## config.mk

```make
export PLATFORM = asap7
export DESIGN_NAME = apb_uart_regs_fifo
export DESIGN_NICKNAME = d
export VERILOG_FILES = /design/src/rtl/apb_uart_regs_fifo.sv
export SDC_FILE = /design/constraint.sdc
export NUM_CORES = 1
export LEC_CHECK = 0
export BUFFER_PORTS_ARGS = -buffer_cell BUFx2_ASAP7_75t_R
export CAP_MARGIN = 20
export CORE_MARGIN = 1.2
export CORE_UTILIZATION = 45
export CORNER = WC
export DETAILED_ROUTE_END_ITERATION = 16
export GPL_TIMING_DRIVEN = 0
export PLACE_DENSITY = 0.68
export SYNTH_ARGS = -nofsm -noshare
export SYNTH_HDL_FRONTEND = slang
export SYNTH_SLANG_ARGS = --single-unit
export TNS_END_PERCENT = 20
```

## constraint.sdc

```tcl
# times in ps, capacitances in fF
create_clock -name clk -period 465 [get_ports clk]
set_input_delay 23.25 -clock clk [delete_from_list [all_inputs] [get_ports clk]]
set_output_delay 23.25 -clock clk [all_outputs]
set_load 5 [all_outputs]
```

## src/rtl/apb_uart_regs_fifo.sv

```systemverilog
// apb_uart_regs_fifo: APB register front end for a UART with TX and RX FIFOs.
//   APB:    psel_i/penable_i/pwrite_i/paddr_i/pwdata_i/pstrb_i -> prdata_o/pready_o/pslverr_o
//           (zero wait states; prdata_o/pslverr_o are valid in the access cycle)
//   TX:     tx_data_o/tx_valid_o (FIFO head), tx_ready_i pops, tx_done_i frame-sent pulse
//   RX:     rx_data_i/rx_valid_i strobe pushes, parity_error_i qualified by rx_valid_i
//   Config: data_bit_num_o, stop_bit_num_o, parity_en_o, parity_type_o from CFG
//   irq_o:  registered OR of enabled sticky interrupt status bits
// Map: 0x00 TX_DATA WO, 0x04 RX_DATA RO, 0x08 CFG RW, 0x0C CTRL RW,
//      0x10 STT RO, 0x14 INT_EN RW, 0x18 INT_STT W1C.

// Pointer-based FIFO; the caller only asserts push/pop when legal.
module apb_uart_regs_fifo_q #(
    parameter int DEPTH = 8,
    parameter int W     = 8
) (
    input  logic                       clk,
    input  logic                       reset_n,
    input  logic                       flush,
    input  logic                       push,
    input  logic                       pop,
    input  logic [W-1:0]               wdata,
    output logic [W-1:0]               head,
    output logic                       empty,
    output logic                       full,
    output logic [$clog2(DEPTH):0]     level
);
    localparam int AW = $clog2(DEPTH);

    logic [AW:0]  wr_ptr, rd_ptr;
    logic [W-1:0] mem [DEPTH];

    always_ff @(posedge clk) begin
        if (!reset_n) begin
            wr_ptr <= '0;
            rd_ptr <= '0;
        end else if (flush) begin
            wr_ptr <= '0;
            rd_ptr <= '0;
        end else begin
            if (push) wr_ptr <= wr_ptr + 1'b1;
            if (pop)  rd_ptr <= rd_ptr + 1'b1;
        end
    end

    // A push into a full FIFO with a same-cycle pop overwrites the slot being
    // popped; the head is read combinationally before the edge, so it is safe.
    always_ff @(posedge clk) begin
        if (reset_n && push && !flush) mem[wr_ptr[AW-1:0]] <= wdata;
    end

    assign empty = (wr_ptr == rd_ptr);
    assign full  = (wr_ptr[AW] != rd_ptr[AW]) && (wr_ptr[AW-1:0] == rd_ptr[AW-1:0]);
    assign level = wr_ptr - rd_ptr;
    assign head  = mem[rd_ptr[AW-1:0]];
endmodule

module apb_uart_regs_fifo #(
    parameter int FIFO_DEPTH = 8,
    parameter int DATA_W     = 8,
    parameter int ADDR_W     = 12
) (
    input  logic              clk,
    input  logic              reset_n,
    input  logic              psel_i,
    input  logic              penable_i,
    input  logic              pwrite_i,
    input  logic [ADDR_W-1:0] paddr_i,
    input  logic [31:0]       pwdata_i,
    input  logic [3:0]        pstrb_i,
    output logic [31:0]       prdata_o,
    output logic              pready_o,
    output logic              pslverr_o,
    output logic [DATA_W-1:0] tx_data_o,
    output logic              tx_valid_o,
    input  logic              tx_ready_i,
    input  logic              tx_done_i,
    input  logic [DATA_W-1:0] rx_data_i,
    input  logic              rx_valid_i,
    input  logic              parity_error_i,
    output logic [1:0]        data_bit_num_o,
    output logic              stop_bit_num_o,
    output logic              parity_en_o,
    output logic              parity_type_o,
    output logic              irq_o
);
    localparam int LW = $clog2(FIFO_DEPTH) + 1;

    logic [4:0] cfg;
    logic       tx_en, rx_en, tx_flush, rx_flush;
    logic [3:0] int_en, int_stt, ist_set, ist_clr;

    logic access, wr_acc, rd_acc, reg_wr;
    logic is_tx, is_rx, is_cfg, is_ctrl, is_stt, is_ien, is_ist, mapped, err;

    logic              tx_push, tx_pop, tx_empty, tx_full;
    logic              rx_push, rx_pop, rx_empty, rx_full, overrun;
    logic [DATA_W-1:0] tx_head, rx_head;
    logic [LW-1:0]     tx_level, rx_level;
    logic [31:0]       stt;

    assign access = psel_i & penable_i;
    assign wr_acc = access & pwrite_i;
    assign rd_acc = access & ~pwrite_i;
    assign reg_wr = wr_acc & pstrb_i[0];   // every writable field lives in byte lane 0

    assign is_tx   = (paddr_i == ADDR_W'(32'h00));
    assign is_rx   = (paddr_i == ADDR_W'(32'h04));
    assign is_cfg  = (paddr_i == ADDR_W'(32'h08));
    assign is_ctrl = (paddr_i == ADDR_W'(32'h0C));
    assign is_stt  = (paddr_i == ADDR_W'(32'h10));
    assign is_ien  = (paddr_i == ADDR_W'(32'h14));
    assign is_ist  = (paddr_i == ADDR_W'(32'h18));
    assign mapped  = is_tx | is_rx | is_cfg | is_ctrl | is_stt | is_ien | is_ist;

    assign err = access & (~mapped
                         | (pwrite_i & (is_rx | is_stt))
                         | (~pwrite_i & is_tx)
                         | (pwrite_i & is_tx & pstrb_i[0] & tx_full)
                         | (~pwrite_i & is_rx & rx_empty));

    // Fullness/emptiness are pre-cycle; an RX push into a full FIFO is only
    // accepted when the same cycle pops.
    assign tx_push = wr_acc & is_tx & pstrb_i[0] & ~tx_full;
    assign tx_pop  = tx_valid_o & tx_ready_i;
    assign rx_pop  = rd_acc & is_rx & ~rx_empty;
    assign rx_push = rx_valid_i & rx_en & (~rx_full | rx_pop);
    assign overrun = rx_valid_i & rx_en & rx_full & ~rx_pop;

    apb_uart_regs_fifo_q #(.DEPTH(FIFO_DEPTH), .W(DATA_W)) u_tx_fifo (
        .clk(clk), .reset_n(reset_n), .flush(tx_flush), .push(tx_push), .pop(tx_pop),
        .wdata(pwdata_i[DATA_W-1:0]), .head(tx_head), .empty(tx_empty), .full(tx_full),
        .level(tx_level)
    );

    apb_uart_regs_fifo_q #(.DEPTH(FIFO_DEPTH), .W(DATA_W)) u_rx_fifo (
        .clk(clk), .reset_n(reset_n), .flush(rx_flush), .push(rx_push), .pop(rx_pop),
        .wdata(rx_data_i), .head(rx_head), .empty(rx_empty), .full(rx_full),
        .level(rx_level)
    );

    assign ist_set = {overrun, parity_error_i & rx_valid_i, rx_push & ~rx_flush, tx_done_i};
    assign ist_clr = (reg_wr && is_ist) ? pwdata_i[3:0] : 4'b0;

    always_ff @(posedge clk) begin
        if (!reset_n) begin
            cfg      <= '0;
            tx_en    <= 1'b0;
            rx_en    <= 1'b0;
            tx_flush <= 1'b0;
            rx_flush <= 1'b0;
            int_en   <= '0;
            int_stt  <= '0;
            irq_o    <= 1'b0;
        end else begin
            tx_flush <= 1'b0;
            rx_flush <= 1'b0;
            if (reg_wr && is_cfg) cfg <= pwdata_i[4:0];
            if (reg_wr && is_ctrl) begin
                tx_en    <= pwdata_i[0];
                rx_en    <= pwdata_i[1];
                tx_flush <= pwdata_i[2];
                rx_flush <= pwdata_i[3];
            end
            if (reg_wr && is_ien) int_en <= pwdata_i[3:0];
            // set events are ORed in after the clear so they win
            int_stt <= (int_stt & ~ist_clr) | ist_set;
            irq_o   <= |(int_stt & int_en);
        end
    end

    assign stt = {8'h00, 8'(rx_level), 8'(tx_level), 4'h0, rx_full, rx_empty, tx_full, tx_empty};

    always_comb begin
        prdata_o = '0;
        if (rd_acc && !err) begin
            case (1'b1)
                is_rx:   prdata_o = 32'(rx_head);
                is_cfg:  prdata_o = {27'h0, cfg};
                is_ctrl: prdata_o = {28'h0, rx_flush, tx_flush, rx_en, tx_en};
                is_stt:  prdata_o = stt;
                is_ien:  prdata_o = {28'h0, int_en};
                is_ist:  prdata_o = {28'h0, int_stt};
                default: prdata_o = '0;
            endcase
        end
    end

    assign pslverr_o      = err;
    assign pready_o       = 1'b1;
    assign tx_valid_o     = ~tx_empty & tx_en;
    assign tx_data_o      = tx_empty ? '0 : tx_head;
    assign data_bit_num_o = cfg[1:0];
    assign stop_bit_num_o = cfg[2];
    assign parity_en_o    = cfg[3];
    assign parity_type_o  = cfg[4];

    logic unused_bits;
    assign unused_bits = ^{pstrb_i[3:1], pwdata_i[31:8]};
endmodule

```

After elaboration in Yosys (flattened, before gate mapping)
Memories as Yosys holds them, arrays and structs flattened. A register that Yosys moved wholly into a read port is not among the register bits. Cells that the tools add are included.

Add/sub/neg operators: 6. Equal/unequal tests: 12. Muxes and demuxes: 17. Bitwise logic cells: 50. Reduce and logical (&&, ||, !) cells: 19.

Operators by type and width (count): $mux W20 (5); $eq A12 B5 Y1 const B (3); $and A1 B1 Y1 (25); $eq A12 B4 Y1 const B (2); $add A4 B1 Y4 const B (4); $eq A12 B3 Y1 const B (1); $logic_not A12 Y1 (1); $mux W3 (4); $mux W4 (3); $or A1 B1 Y1 (12); $logic_and A1 B1 Y1 (11); $not A1 Y1 (9); $and A4 B4 Y4 (2); $eq A4 B4 Y1 (2); $mux W8 (1); $sub A4 B4 Y4 (2); $eq A3 B3 Y1 (2); $mux W1 (4); $not A4 Y4 (1); $or A4 B4 Y4 (1); $reduce_or A2 Y1 (2); $reduce_or A4 Y1 (1); $logic_not A1 Y1 (3); $ne A1 B1 Y1 (2); $reduce_and A2 Y1 (1).

Flip-flop bits (word level): 34. Bits in writable memories: 128. Input port bits: 65. Output and inout bits: 49. Logic and storage cells: 118. Memories kept: 2.

Memory list: u_rx_fifo.mem (words 8, bits a word 8, read ports 1, clocked after memory_dff 1, wr ports 1, RTL line 30) `logic [W-1:0] mem [DEPTH];`; u_tx_fifo.mem (words 8, bits a word 8, read ports 1, clocked after memory_dff 1, wr ports 1, RTL line 30).

Depth between registers and ports, before layout
Gate-level depths: netlist of the first run.

Word-level depth: 16. Depth in mapped cells: 10.

Cells and area by module
From an unflattened synthesis of the first run, not the netlist that was laid out.

Cells, all modules: 1046. Area total of the unflattened synthesis: 131.016 µm².

Modules (own cells, without submodules): apb_uart_regs_fifo_q (times used 2, cells an instance 418, area an instance 53.407 µm², seq. area each 21.870 µm²); apb_uart_regs_fifo (times used 1, cells an instance 210, area an instance 24.203 µm², seq. area each 5.249 µm²).

Least setup slack after synthesis of the first run
OpenSTA, ideal clock, no wires.

Kind: flip-flop to flip-flop. Start point: reg u_tx_fifo.rd_ptr[1]. End point: mem u_tx_fifo.mem[2][6]. Setup time: 28.2 ps. Arrival time: 497.4 ps. Required time: 436.8 ps. Path slack: -60.6 ps. Cell stages (with the launch flop): 10. Buffers on the path: 3. Period minus slack after synthesis: 525.6 ps. Cells stage by stage: DFFHQNx1 XNOR2x2 AND4x1 OR5x1 BUFx6f OR4x1 BUFx6f BUFx12f NAND2x1 OA21x2.

Longest elaborated chain between the ends: 8.

RTL lines: start, declared (RTL line 29) `logic [AW:0] wr_ptr, rd_ptr;`; start signal, assigned (RTL line 41) `if (pop) rd_ptr <= rd_ptr + 1'b1;`; $eq A3 B3 Y1 (RTL line 52) `assign full = (wr_ptr[AW] != rd_ptr[AW]) && (wr_ptr[AW-1:0] == rd_ptr[AW-1:0]);`; $logic_and A1 B1 Y1 (RTL line 52); $not A1 Y1 (RTL line 123) `assign tx_push = wr_acc & is_tx & pstrb_i[0] & ~tx_full;`; $and A1 B1 Y1 (RTL line 123); $logic_and A1 B1 Y1 (2 in series) (RTL line 48) `if (reset_n && push && !flush) mem[wr_ptr[AW-1:0]] <= wdata;`; $mux W1 (RTL line 48); $mux W1 (implied by the code) (RTL line 48); end, declared (RTL line 30).

Every way passes these cells.

Worst setup path in the final report of the first run
Start point: reg u_tx_fifo.wr_ptr[3]. End point: out prdata_o[16].

Longest elaborated chain between the ends: 9.

RTL lines: start, declared (RTL line 29); start signal, assigned (RTL line 40) `if (push) wr_ptr <= wr_ptr + 1'b1;`; $ne A1 B1 Y1 (RTL line 52); $logic_and A1 B1 Y1 (RTL line 52); $and A1 B1 Y1 (RTL line 118) `| (pwrite_i & is_tx & pstrb_i[0] & tx_full)`; $or A1 B1 Y1 (RTL line 118); $or A1 B1 Y1 (RTL line 119) `| (~pwrite_i & is_rx & rx_empty));`; $and A1 B1 Y1 (RTL line 115) `assign err = access & (~mapped`; $logic_not A1 Y1 (RTL line 175) `if (rd_acc && !err) begin`; $logic_and A1 B1 Y1 (RTL line 175); $mux W20 (RTL line 175); end, declared (RTL line 70) `output logic [31:0] prdata_o,`.

Every way passes these cells.

==> results.tsv, run 1 <==
stage	metric	value	unit
run_status	outcome	finished, violations left	
run_status	violations	negative setup slack	
floorplanning	row_count	61	
timing	tightest_slew	132	ps
min_path	hold_path_class	input pin to flop	
drt	drtIter0Drc	190	
clock_network	cts_tree	built	
drt	wl_per_cell	2.05	um
logic_synthesis	synth_cell_types	41	
clock_network	cts_root_buffer	BUFx4	
floorplanning	top_level_ports	114	
clock_network	htree_levels	4	
global_route	grt-ovfl-total	0	
logic_synthesis	synth_area	128	um^2
drt	vias	9542	
floorplanning	chipWidth	19.2	um
timing	clock_skew	10.4	ps
global_route	grt_usage	9.16	%
clock_network	insertion_delay	128	ps
place	hpwl	1970	um
finish	n_fill_cell	1437	
critical_path	start_kind	flop	
critical_path	arrival	557	ps
timing	timing.hold.ws	10.7	ps
finish	area_growth	24.6	%
drt	firstDrtPassIters	4	
logic_synthesis	netlist_instances	1032	
drt	ant_nets	0	
timing	post-route-period-util	125	%
drt	viasPerCell	6.87	
job	drv_cap	0	
logic_synthesis	async_flop_share	0	%
place	post-place-ws	-87.2	ps
timing	drv_slew	0	
finish	layout_commonest_cell	BUFx2	
floorplanning	core	277	um^2
timing	fmax	1720	MHz
timing	finalHoldViolations	0	
floorplanning	start_util	46.2	%
timing	slew_headroom	58.9	%
logic_synthesis	synth-seq-cells	168	
timing	fin_crit	580	ps
finish	drive_gt1_share	43.8	%
logic_synthesis	yosys_warnings	1	
drt	wl	2850	um
power	p_leak	2500	nW
global_route	grt_first_pass_wirelength	4330	um
logic_synthesis	synth.avg_cell_area	0.124	um^2
place	portBuffers	67	
timing	setup_viol	125	
drt	drcViolationCount	0	
clock_network	cts_buffers	17	
timing	fin_ws	-115	ps
floorplanning	die_h	19.2	um
global_route	grt_max_degree	17	
global_route	grt_pass1_vias	8626	
power	ir_drop	2500	uV
clock_network	clockBufferDepth	2	
logic_synthesis	synth_ff_type	DFFHQNx1	
power	power_density	4490	nW/um^2
timing	tns	-6440	ps
finish	mostFrequentLayoutCells	BUFx2 (175), DFFHQNx1 (167), NAND2x1 (135)	
finish	final_core_util	57.5	%
timing	grt_setup_unrepaired	true	
finish	final_nets	1322	
logic_synthesis	synth-seq-area-share	38.4	%
critical_path	endpoint_kind	primary output	
clock_network	cts.sinks	168	
critical_path	cp_data_required_time	442	ps
finish	n_antenna_cell	0	
critical_path	crit_type	flop to primary output	
place	gp_congestion	0.584	
critical_path	worstPathMaxFanout	5	
clock_network	clk_pin_slew_worst_paths	26	ps
floorplanning	die_area	370	um^2
-- final timing paths --
check	from	end	slack, ps	cells past startpoint
min	tx_done_i	int_stt[0]$_SDFF_PN0_	11	5
min reg2reg	u_tx_fifo.mem[4][7]$_DFFE_PP_	u_tx_fifo.mem[4][7]$_DFFE_PP_	80	1
max reg2reg	u_tx_fifo.wr_ptr[1]$_SDFFE_PP0P_	u_tx_fifo.mem[3][6]$_DFFE_PP_	-90	11
max	u_tx_fifo.wr_ptr[3]$_SDFFE_PP0P_	prdata_o[16]	-115	7
-- metal layers --
layer / track usage (%) / wire (um) / share of wire, % / vias to the layer above
M6: 0 / 0 / 0 / 0
M2: 21.8 / 1170 / 41 / 5122
M4: 2.54 / 238 / 8.3 / 58
M1: - / - / - / 3852
M7: 0 / 0 / 0 / -
M3: 18.0 / 1370 / 48 / 510
M5: 2.38 / 75 / 2.6 / 0
-- power breakdown --
part	internal (mW)	switching, mW
clock network	0.196	0.136
registers	0.339	0.00174
logic	0.0189	0.0215
total	0.554	0.159
-- registers in the layout (all words and copies together) (netlist names), named ones only --
register          flops
cfg                   5
int_en                4
int_stt               4
irq_o                 1
rx_en                 1
rx_flush              1
tx_en                 1
tx_flush              1
u_rx_fifo.mem        64
u_rx_fifo.rd_ptr      4
u_rx_fifo.wr_ptr      4
u_tx_fifo.mem        64
u_tx_fifo.rd_ptr      4
u_tx_fifo.wr_ptr      4
-- Yosys cell counts (3+ instances only) --
cell / n / share of area (%)
XOR2x2: 9 / 1.1
OA211x2: 69 / 6.3
AOI21x1: 4 / 0.37
OR2x2: 3 / 0.21
AND3x1: 40 / 2.7
AND4x1: 18 / 1.4
BUFx2: 91 / 5.2
AO32x1: 5 / 0.46
NAND2x1: 149 / 10
BUFx12f: 3 / 0.62
OR4x2: 4 / 0.37
AO21x1: 86 / 5.9
AND2x2: 17 / 1.2
OR4x1: 20 / 1.6
OA21x2: 74 / 5.9
DFFHQNx1: 168 / 38
OAI21x1: 4 / 0.37
XNOR2x2: 15 / 1.9
OR3x1: 40 / 2.7
AOI211x1: 3 / 0.41
AO33x2: 3 / 0.34
NOR2x1: 77 / 5.3
BUFx3: 5 / 0.34
FAx1: 4 / 0.64
INVx1: 96 / 3.3
BUFx6f: 7 / 0.80
-- kinds of logic after synthesis --
logic type	Yosys count	synth area share (%)
simple gates	377	26.7
compound gates	254	21.0
buf+inv	203	10.3
flops	168	38.4
xor+xnor	24	3.01
fa+ha+maj	4	0.639
other cells	2	0.0685
-- critical path, cell delays in order, from the launching register on --
cell,delay [ps]
DFFHQNx1,88
XNOR2x2,64
OR4x1,71
OA31x2,49
AND3x4,54
BUFx3,34
AND3x1,28
BUFx3,38
-- area by class of cell --
class	instances	area, um^2	area share [%]
well taps	122	3.56	2.24
multi-input cells	659	67.1	42.2
clock inverters	8	1.20	0.751
tie cells	17	0.744	0.467
repair buffers	195	16.4	10.3
clock buffers	24	5.28	3.32
inverters	97	4.27	2.69
flip-flops and latches	168	49.0	30.8
plain buffers	98	11.5	7.25
-- what timing repair did --
item,CTS,global route
gates resized for setup,99,48
hold buffers,55,7
gates cloned,0,5
endpoints found under the hold margin,147,26
setup endpoints to repair,157,153
pin swaps,15,27
setup buffers,24,39
-- per-stage QoR --
stage | power, mW | std cells | area, um^2
floorplan | 0.375 | 1047 | 130
global placement | 0.386 | 1236 | 139
detailed placement | 0.386 | 1236 | 139
CTS | 0.716 | 1342 | 154
global route | 0.731 | 1388 | 159
finish | 0.715 | 1388 | 159
Note: power is estimated with default switching activity, not from simulation.
==> inputs of run 2 (changes only) <==
--- a/config.mk
+++ b/config.mk
@@ -8,11 +8,10 @@
 export BUFFER_PORTS_ARGS = -buffer_cell BUFx2_ASAP7_75t_R
 export CAP_MARGIN = 20
 export CORE_MARGIN = 1.2
-export CORE_UTILIZATION = 45
+export CORE_UTILIZATION = 40
 export CORNER = WC
 export DETAILED_ROUTE_END_ITERATION = 16
 export GPL_TIMING_DRIVEN = 0
-export PLACE_DENSITY = 0.68
 export SYNTH_ARGS = -nofsm -noshare
 export SYNTH_HDL_FRONTEND = slang
 export SYNTH_SLANG_ARGS = --single-unit
==> results.tsv, run 2 (synthesis results as in run 1) <==
stage	metric	value	unit	change
clock_network	cts_tree	built		
floorplanning	core	313	um^2	+13%
floorplanning	start_util	40.8	%	-5.3 points
critical_path	cp_data_required_time	442	ps	about the same
power	ir_drop	2330	uV	-6.7%
drt	vias	9440		-1.1%
place	portBuffers	67		unchanged
finish	drive_gt1_share	41.9	%	-1.9 points
timing	grt_setup_unrepaired	true		
place	place_inst	1244		+0.65%
floorplanning	top_level_ports	114		unchanged
finish	final_nets	1292		-2.3%
critical_path	crit_chain	XOR2x2 -> OR4x1 -> OA31x2 -> AND3x4 -> NAND2x2 -> NOR2x1 -> BUFx3		
critical_path	arrival	557	ps	about the same
finish	mostFrequentLayoutCells	BUFx2 (183), DFFHQNx1 (167), NAND2x1 (139)		
drt	wl	2890	um	+1.2%
timing	post-route-period-util	125	%	about the same
finish	n_fill_cell	1628		+13%
drt	drcViolationCount	0		unchanged
place	hpwl	2060	um	+4.4%
drt	viasPerCell	6.91		+0.52%
timing	fmax	1720	MHz	about the same
critical_path	crit_type	flop to primary output		
power	switching_share	21.9	%	-0.33 points
drt	drtIter0Drc	157		-17%
critical_path	crit_start	u_tx_fifo.rd_ptr[1]$_SDFFE_PP0P_		
global_route	grt_pass1_vias	8664		+0.44%
timing	tns	-6830	ps	-390 ps
clock_network	clockBufferDepth	2		unchanged
critical_path	crit_buf_inv	1		-1
timing	drv_slew	0		unchanged
timing	fin_ws	-115	ps	+0.317 ps
clock_network	cts.sinks	168		unchanged
drt	wl_per_cell	2.11	um	+2.8%
clock_network	cts_root_buffer	BUFx4		
critical_path	endpoint_kind	primary output		
timing	fin_crit	580	ps	-0.317 ps
run_status	outcome	finished, violations left		
critical_path	worstPathMaxFanout	4		-1
timing	finalHoldViolations	0		unchanged
finish	area_growth	21.9	%	
finish	n_antenna_cell	0		unchanged
global_route	grt-ovfl-total	0		unchanged
global_route	grt_first_pass_wirelength	4480	um	+3.5%
critical_path	crit_family	simple AND/OR/NAND/NOR gates		
timing	timing.hold.ws	11.3	ps	+0.540 ps
power	p_comb_share	5.7	%	-0.2 points
power	intPower	0.576	mW	+4.1%
timing	tightest_slew	137	ps	+5.27 ps
min_path	min_from	tx_done_i		
floorplanning	chipWidth	20.3	um	+5.3%
power	clkPwrFrac	48.3	%	+1.9 points
power	sequentialPowerShare	46.0	%	-1.7 points
run_status	violations	negative setup slack		
finish	fin_cells	1366		-1.6%
critical_path	slowest_stage	DFFHQNx2		
timing	setup_viol	119		-4.8%
floorplanning	die_area	411	um^2	+11%
floorplanning	row_count	65		+6.6%
drt	firstDrtPassIters	4		unchanged
drt	ant_nets	0		unchanged
global_route	grt_max_degree	17		unchanged
clock_network	clk_pin_slew_worst_paths	25	ps	about the same
floorplanning	die_h	20.3	um	+5.3%
power	p_total	0.741	mW	+3.7%
min_path	hold_path_class	input pin to flop		
critical_path	r2r_start	u_tx_fifo.wr_ptr[1]$_SDFFE_PP0P_		
critical_path	critical_path.max_stage_delay	99	ps	+11 ps
clock_network	insertion_delay	129	ps	about the same
critical_path	start_kind	flop		
power	p_sw	0.162	mW	+2.1%
global_route	grt_usage	8.60	%	-0.56 points
timing	clock_skew	9.92	ps	-0.437 ps
clock_network	htree_levels	4		unchanged
timing	slew_headroom	57.2	%	-1.6 points
power	power_density	4760	nW/um^2	+5.9%
clock_network	cts_buffers	17		unchanged
power	p_leak	2400	nW	-4.1%
finish	layout_commonest_cell	BUFx2		
job	drv_cap	0		unchanged
place	gp_congestion	0.578		-1.1%
## run 2: path summary, 6_finish.rpt
check	slack, ps	end	cells after the start
worst max-delay path	-115	prdata_o[18]	7
worst max register to register	-107	u_tx_fifo.mem[3][7]$_DFFE_PP_	10
worst min-delay path	11	int_stt[0]$_SDFF_PN0_	5
worst min register to register	82	u_tx_fifo.mem[4][7]$_DFFE_PP_	1
## run 2: power groups by stage
stage / Clock (mW) / Combinational (mW) / Sequential (mW)
6_report: 0.358 / 0.0420 / 0.341
5_1_grt: 0.373 / 0.0439 / 0.341
4_1_cts: 0.361 / 0.0418 / 0.341
3_5_place_dp: 0 / 0.0341 / 0.352
3_3_place_gp: 0 / 0.0340 / 0.352
2_1_floorplan: 0 / 0.0229 / 0.352
## run 2: metal layers
metal	track usage, %	routed length [um]
M2	20.5	1220
M3	17.0	1380
M4	2.22	216
M5	2.09	69
M6	0	0
M7	0	0
## run 2: timing repair
action                     4_1_cts  5_1_grt
setup buffers                   20       15
setup endpoints to repair      158      149
gates resized for setup         93       14
hold endpoints to repair       150        0
pin swaps                       14        7
hold buffers                    63        0
## run 2: metrics by stage
stage	util, %	setup WS, ps	cell area [um^2]
global route	49.8	-137	156
CTS	49.4	-127	154
global placement	44.5	-87.7	139
detailed placement	44.5	-87.5	139
finish	49.8	-115	156
floorplan	-	-47.8	130
## run 2: cell type report
class | count | area [um^2] | share of cell area, %
multi-input combinational | 659 | 66.6 | 42.8
sequential | 168 | 49.0 | 31.5
timing repair buffer | 163 | 12.9 | 8.30
buffer | 100 | 11.6 | 7.43
clock buffer | 25 | 5.90 | 3.79
inverter | 97 | 4.27 | 2.74
tap | 130 | 3.79 | 2.43
clock inverter | 7 | 0.889 | 0.571
tie | 17 | 0.744 | 0.478
## run 2: worst register-to-register path, stage by stage (launching register included)
cell	delay [ps]
DFFHQNx1	90
BUFx2	59
XNOR2x2	67
AND4x1	32
OR5x1	76
BUFx6f	39
OR4x1	63
BUFx6f	39
BUFx12f	34
NAND2x1	18
OA21x2	33
==> inputs of run 3 (changes only) <==
--- a/config.mk
+++ b/config.mk
@@ -12,6 +12,7 @@
 export CORNER = WC
 export DETAILED_ROUTE_END_ITERATION = 16
 export GPL_TIMING_DRIVEN = 0
+export SLEW_MARGIN = 5
 export SYNTH_ARGS = -nofsm -noshare
 export SYNTH_HDL_FRONTEND = slang
 export SYNTH_SLANG_ARGS = --single-unit
==> constraint.sdc (replaced) <==
# times in ps, capacitances in fF
create_clock -name clk -period 550 [get_ports clk]
set_input_delay 27.5 -clock clk [delete_from_list [all_inputs] [get_ports clk]]
set_output_delay 27.5 -clock clk [all_outputs]
set_load 5 [all_outputs]
==> results.tsv, run 3 (synthesis results as in run 1) <==
stage	metric	value	unit	change
run_status	outcome	finished, violations left		
run_status	violations	negative setup slack		
floorplanning	core	313	um^2	unchanged
min_path	min_from	rx_data_i[6]		
min_path	hold_path_class	input pin to flop		
critical_path	reg2reg_slack	2	ps	+110 ps
finish	fin_cells	1374		+0.59%
finish	area_growth	20.1	%	
place	portBuffers	67		unchanged
global_route	grt_pass1_vias	8511		-1.8%
drt	m2_length	1250	um	+2.8%
job	drv_cap	0		unchanged
timing	grt_setup_unrepaired	true		
floorplanning	chipWidth	20.3	um	unchanged
clock_network	cts.sinks	168		unchanged
power	intPower	0.447	mW	-22%
critical_path	critical_path.max_stage_delay	82	ps	-17 ps
global_route	grt-ovfl-total	0		unchanged
power	clkPwrFrac	45.9	%	-2.4 points
floorplanning	row_count	65		unchanged
power	p_total	0.597	mW	-19%
critical_path	cp_data_required_time	523	ps	+81 ps
drt	wl_m3	1360	um	-1.7%
floorplanning	die_area	411	um^2	unchanged
drt	viasPerCell	6.89		-0.37%
timing	tightest_slew	136	ps	-0.340 ps
clock_network	clockBufferDepth	2		unchanged
power	power_density	3890	nW/um^2	-18%
place	gp_congestion	0.563		-2.5%
critical_path	timing.rr.end	u_tx_fifo.mem[3][6]$_DFFE_PP_		
power	p_leak	2250	nW	-6.4%
drt	ant_nets	0		unchanged
timing	slew_headroom	57.4	%	+0.11 points
critical_path	crit_family	simple AND/OR/NAND/NOR gates		
drt	vias	9460		+0.21%
floorplanning	top_level_ports	114		unchanged
timing	finalHoldViolations	0		unchanged
drt	wl	2890	um	about the same
drt	drcViolationCount	0		unchanged
drt	firstDrtPassIters	4		unchanged
finish	n_antenna_cell	0		unchanged
critical_path	crit_type	flop to primary output		
power	p_sw	0.148	mW	-8.9%
clock_network	htree_levels	4		unchanged
place	hpwl	2050	um	-0.26%
finish	final_nets	1300		+0.62%
timing	setup_viol	20		-83%
power	sequentialPowerShare	48.2	%	+2.2 points
critical_path	slowest_stage	DFFHQNx1		
place	post-place-ws	-8.53	ps	+78.9 ps
drt	dr_wl_m4	195	um	-9.7%
timing	fin_ws	-35.6	ps	+79.5 ps
finish	layout_commonest_cell	BUFx2		
drt	wl_per_cell	2.10	um	-0.55%
min_path	whs_endpoint	u_rx_fifo.mem[5][6]$_DFFE_PP_		
min_path	min_path_cells	4		-1
critical_path	reg2regPathDepth	11		+1
critical_path	crit_buf_inv	2		+1
critical_path	arrival	558	ps	about the same
critical_path	crit_chain	BUFx6f -> XOR2x2 -> OR4x1 -> OA31x2 -> AND3x4 -> NAND2x2 -> NOR2x1 -> BUFx3		
critical_path	endpoint_kind	primary output		
clock_network	cts_buffers	17		unchanged
power	p_comb_share	5.9	%	+0.2 points
floorplanning	start_util	40.8	%	unchanged
timing	drv_slew	0		unchanged
timing	fin_crit	586	ps	
clock_network	cts_root_buffer	BUFx4		
critical_path	r2r_start	u_tx_fifo.wr_ptr[1]$_SDFFE_PP0P_		
finish	drive_gt1_share	41.1	%	-0.83 points
drt	drtIter0Drc	174		+11%
clock_network	insertion_delay	129	ps	about the same
timing	post-route-period-util	106	%	
timing	fmax	1710	MHz	
clock_network	clk_pin_slew_worst_paths	27	ps	+2 ps
finish	mostFrequentLayoutCells	BUFx2 (207), DFFHQNx1 (167), NAND2x1 (148)		
power	ir_drop	1860	uV	-20%
timing	clock_skew	8.92	ps	-0.999 ps
critical_path	worstPathMaxFanout	6		+2
place	place_inst	1244		unchanged
power	switching_share	24.8	%	+2.9 points
clock_network	cts_tree	built		
global_route	grt_first_pass_wirelength	4420	um	-1.3%
global_route	grt_max_degree	18		+1
critical_path	start_kind	flop		
global_route	grt_usage	8.54	%	-0.059 points
floorplanning	die_h	20.3	um	unchanged
## run 3: cell count changes in the layout (fill, tap and decap cells not counted), sizes merged
cell     before  now
CKINVDC       1    6
BUF         288  291
## run 3: repair_timing
item | in CTS | in global routing
pin swaps | 5 | 9
resized for setup | 62 | 15
setup buffers | 20 | 11
endpoints found under the setup margin | 61 | 80
hold buffers | 63 | 5
hold endpoints to repair | 148 | 7
## run 3: layout make-up
class	instances	area (um^2)
tie	17	0.744
multi-input combinational	659	65.8
buffer	105	9.70
inverter	97	4.29
fill	1617	159
timing repair buffer	166	12.9
clock buffer	20	4.36
tap	130	3.79
sequential	168	49.0
clock inverter	12	2.71
## run 3: worst max-delay path by stage
stage | startpoint | to | slack, ps | depth (start not counted)
after floorplan | u_tx_fifo.rd_ptr[1]$_SDFFE_PP0P_ | u_tx_fifo.mem[2][6]$_DFFE_PP_ | 24 | 9
after global placement | u_rx_fifo.wr_ptr[1]$_SDFFE_PP0P_ | u_rx_fifo.mem[2][5]$_DFFE_PP_ | -9 | 10
final | u_tx_fifo.wr_ptr[1]$_SDFFE_PP0P_ | prdata_o[18] | -36 | 8
after CTS | u_tx_fifo.wr_ptr[1]$_SDFFE_PP0P_ | prdata_o[18] | -42 | 8
after global routing | u_tx_fifo.wr_ptr[3]$_SDFFE_PP0P_ | prdata_o[10] | -55 | 7
after detailed placement | u_rx_fifo.wr_ptr[1]$_SDFFE_PP0P_ | u_rx_fifo.mem[2][1]$_DFFE_PP_ | -9 | 9
## run 3: metal layers
layer	vias up	global-route usage, %	share of wire (%)
M1	3808	-	-
M2	5150	20.8	43
M3	428	16.4	47
M4	74	2.05	6.8
M5	0	2.37	2.7
M6	0	0	0
M7	-	0	0
## run 3: metrics by stage
step | TNS, ps | hold slack (ps) | utilization [%] | area [um^2]
final | -490 | 5.71 | 49.0 | 153
after global routing | -990 | 1.14 | 49.0 | 153
after CTS | -1184 | 0.514 | 48.5 | 152
after detailed placement | -126 | 71.5 | 43.8 | 137
after global placement | -173 | 70.9 | 43.8 | 137
after floorplan | 0 | 36.7 | - | 128
## run 3: worst min-delay path: stages
cell and delay, ps:
BUFx2 23, BUFx2 28, BUFx2 41, AO21x1 37
## run 3: power groups by stage
stage	Clock, mW	Combinational [mW]	Sequential (mW)
2_1_floorplan	0	0.0195	0.298
6_report	0.274	0.0354	0.288
4_1_cts	0.277	0.0348	0.288
3_3_place_gp	0	0.0290	0.298
5_1_grt	0.286	0.0371	0.288
3_5_place_dp	0	0.0290	0.298
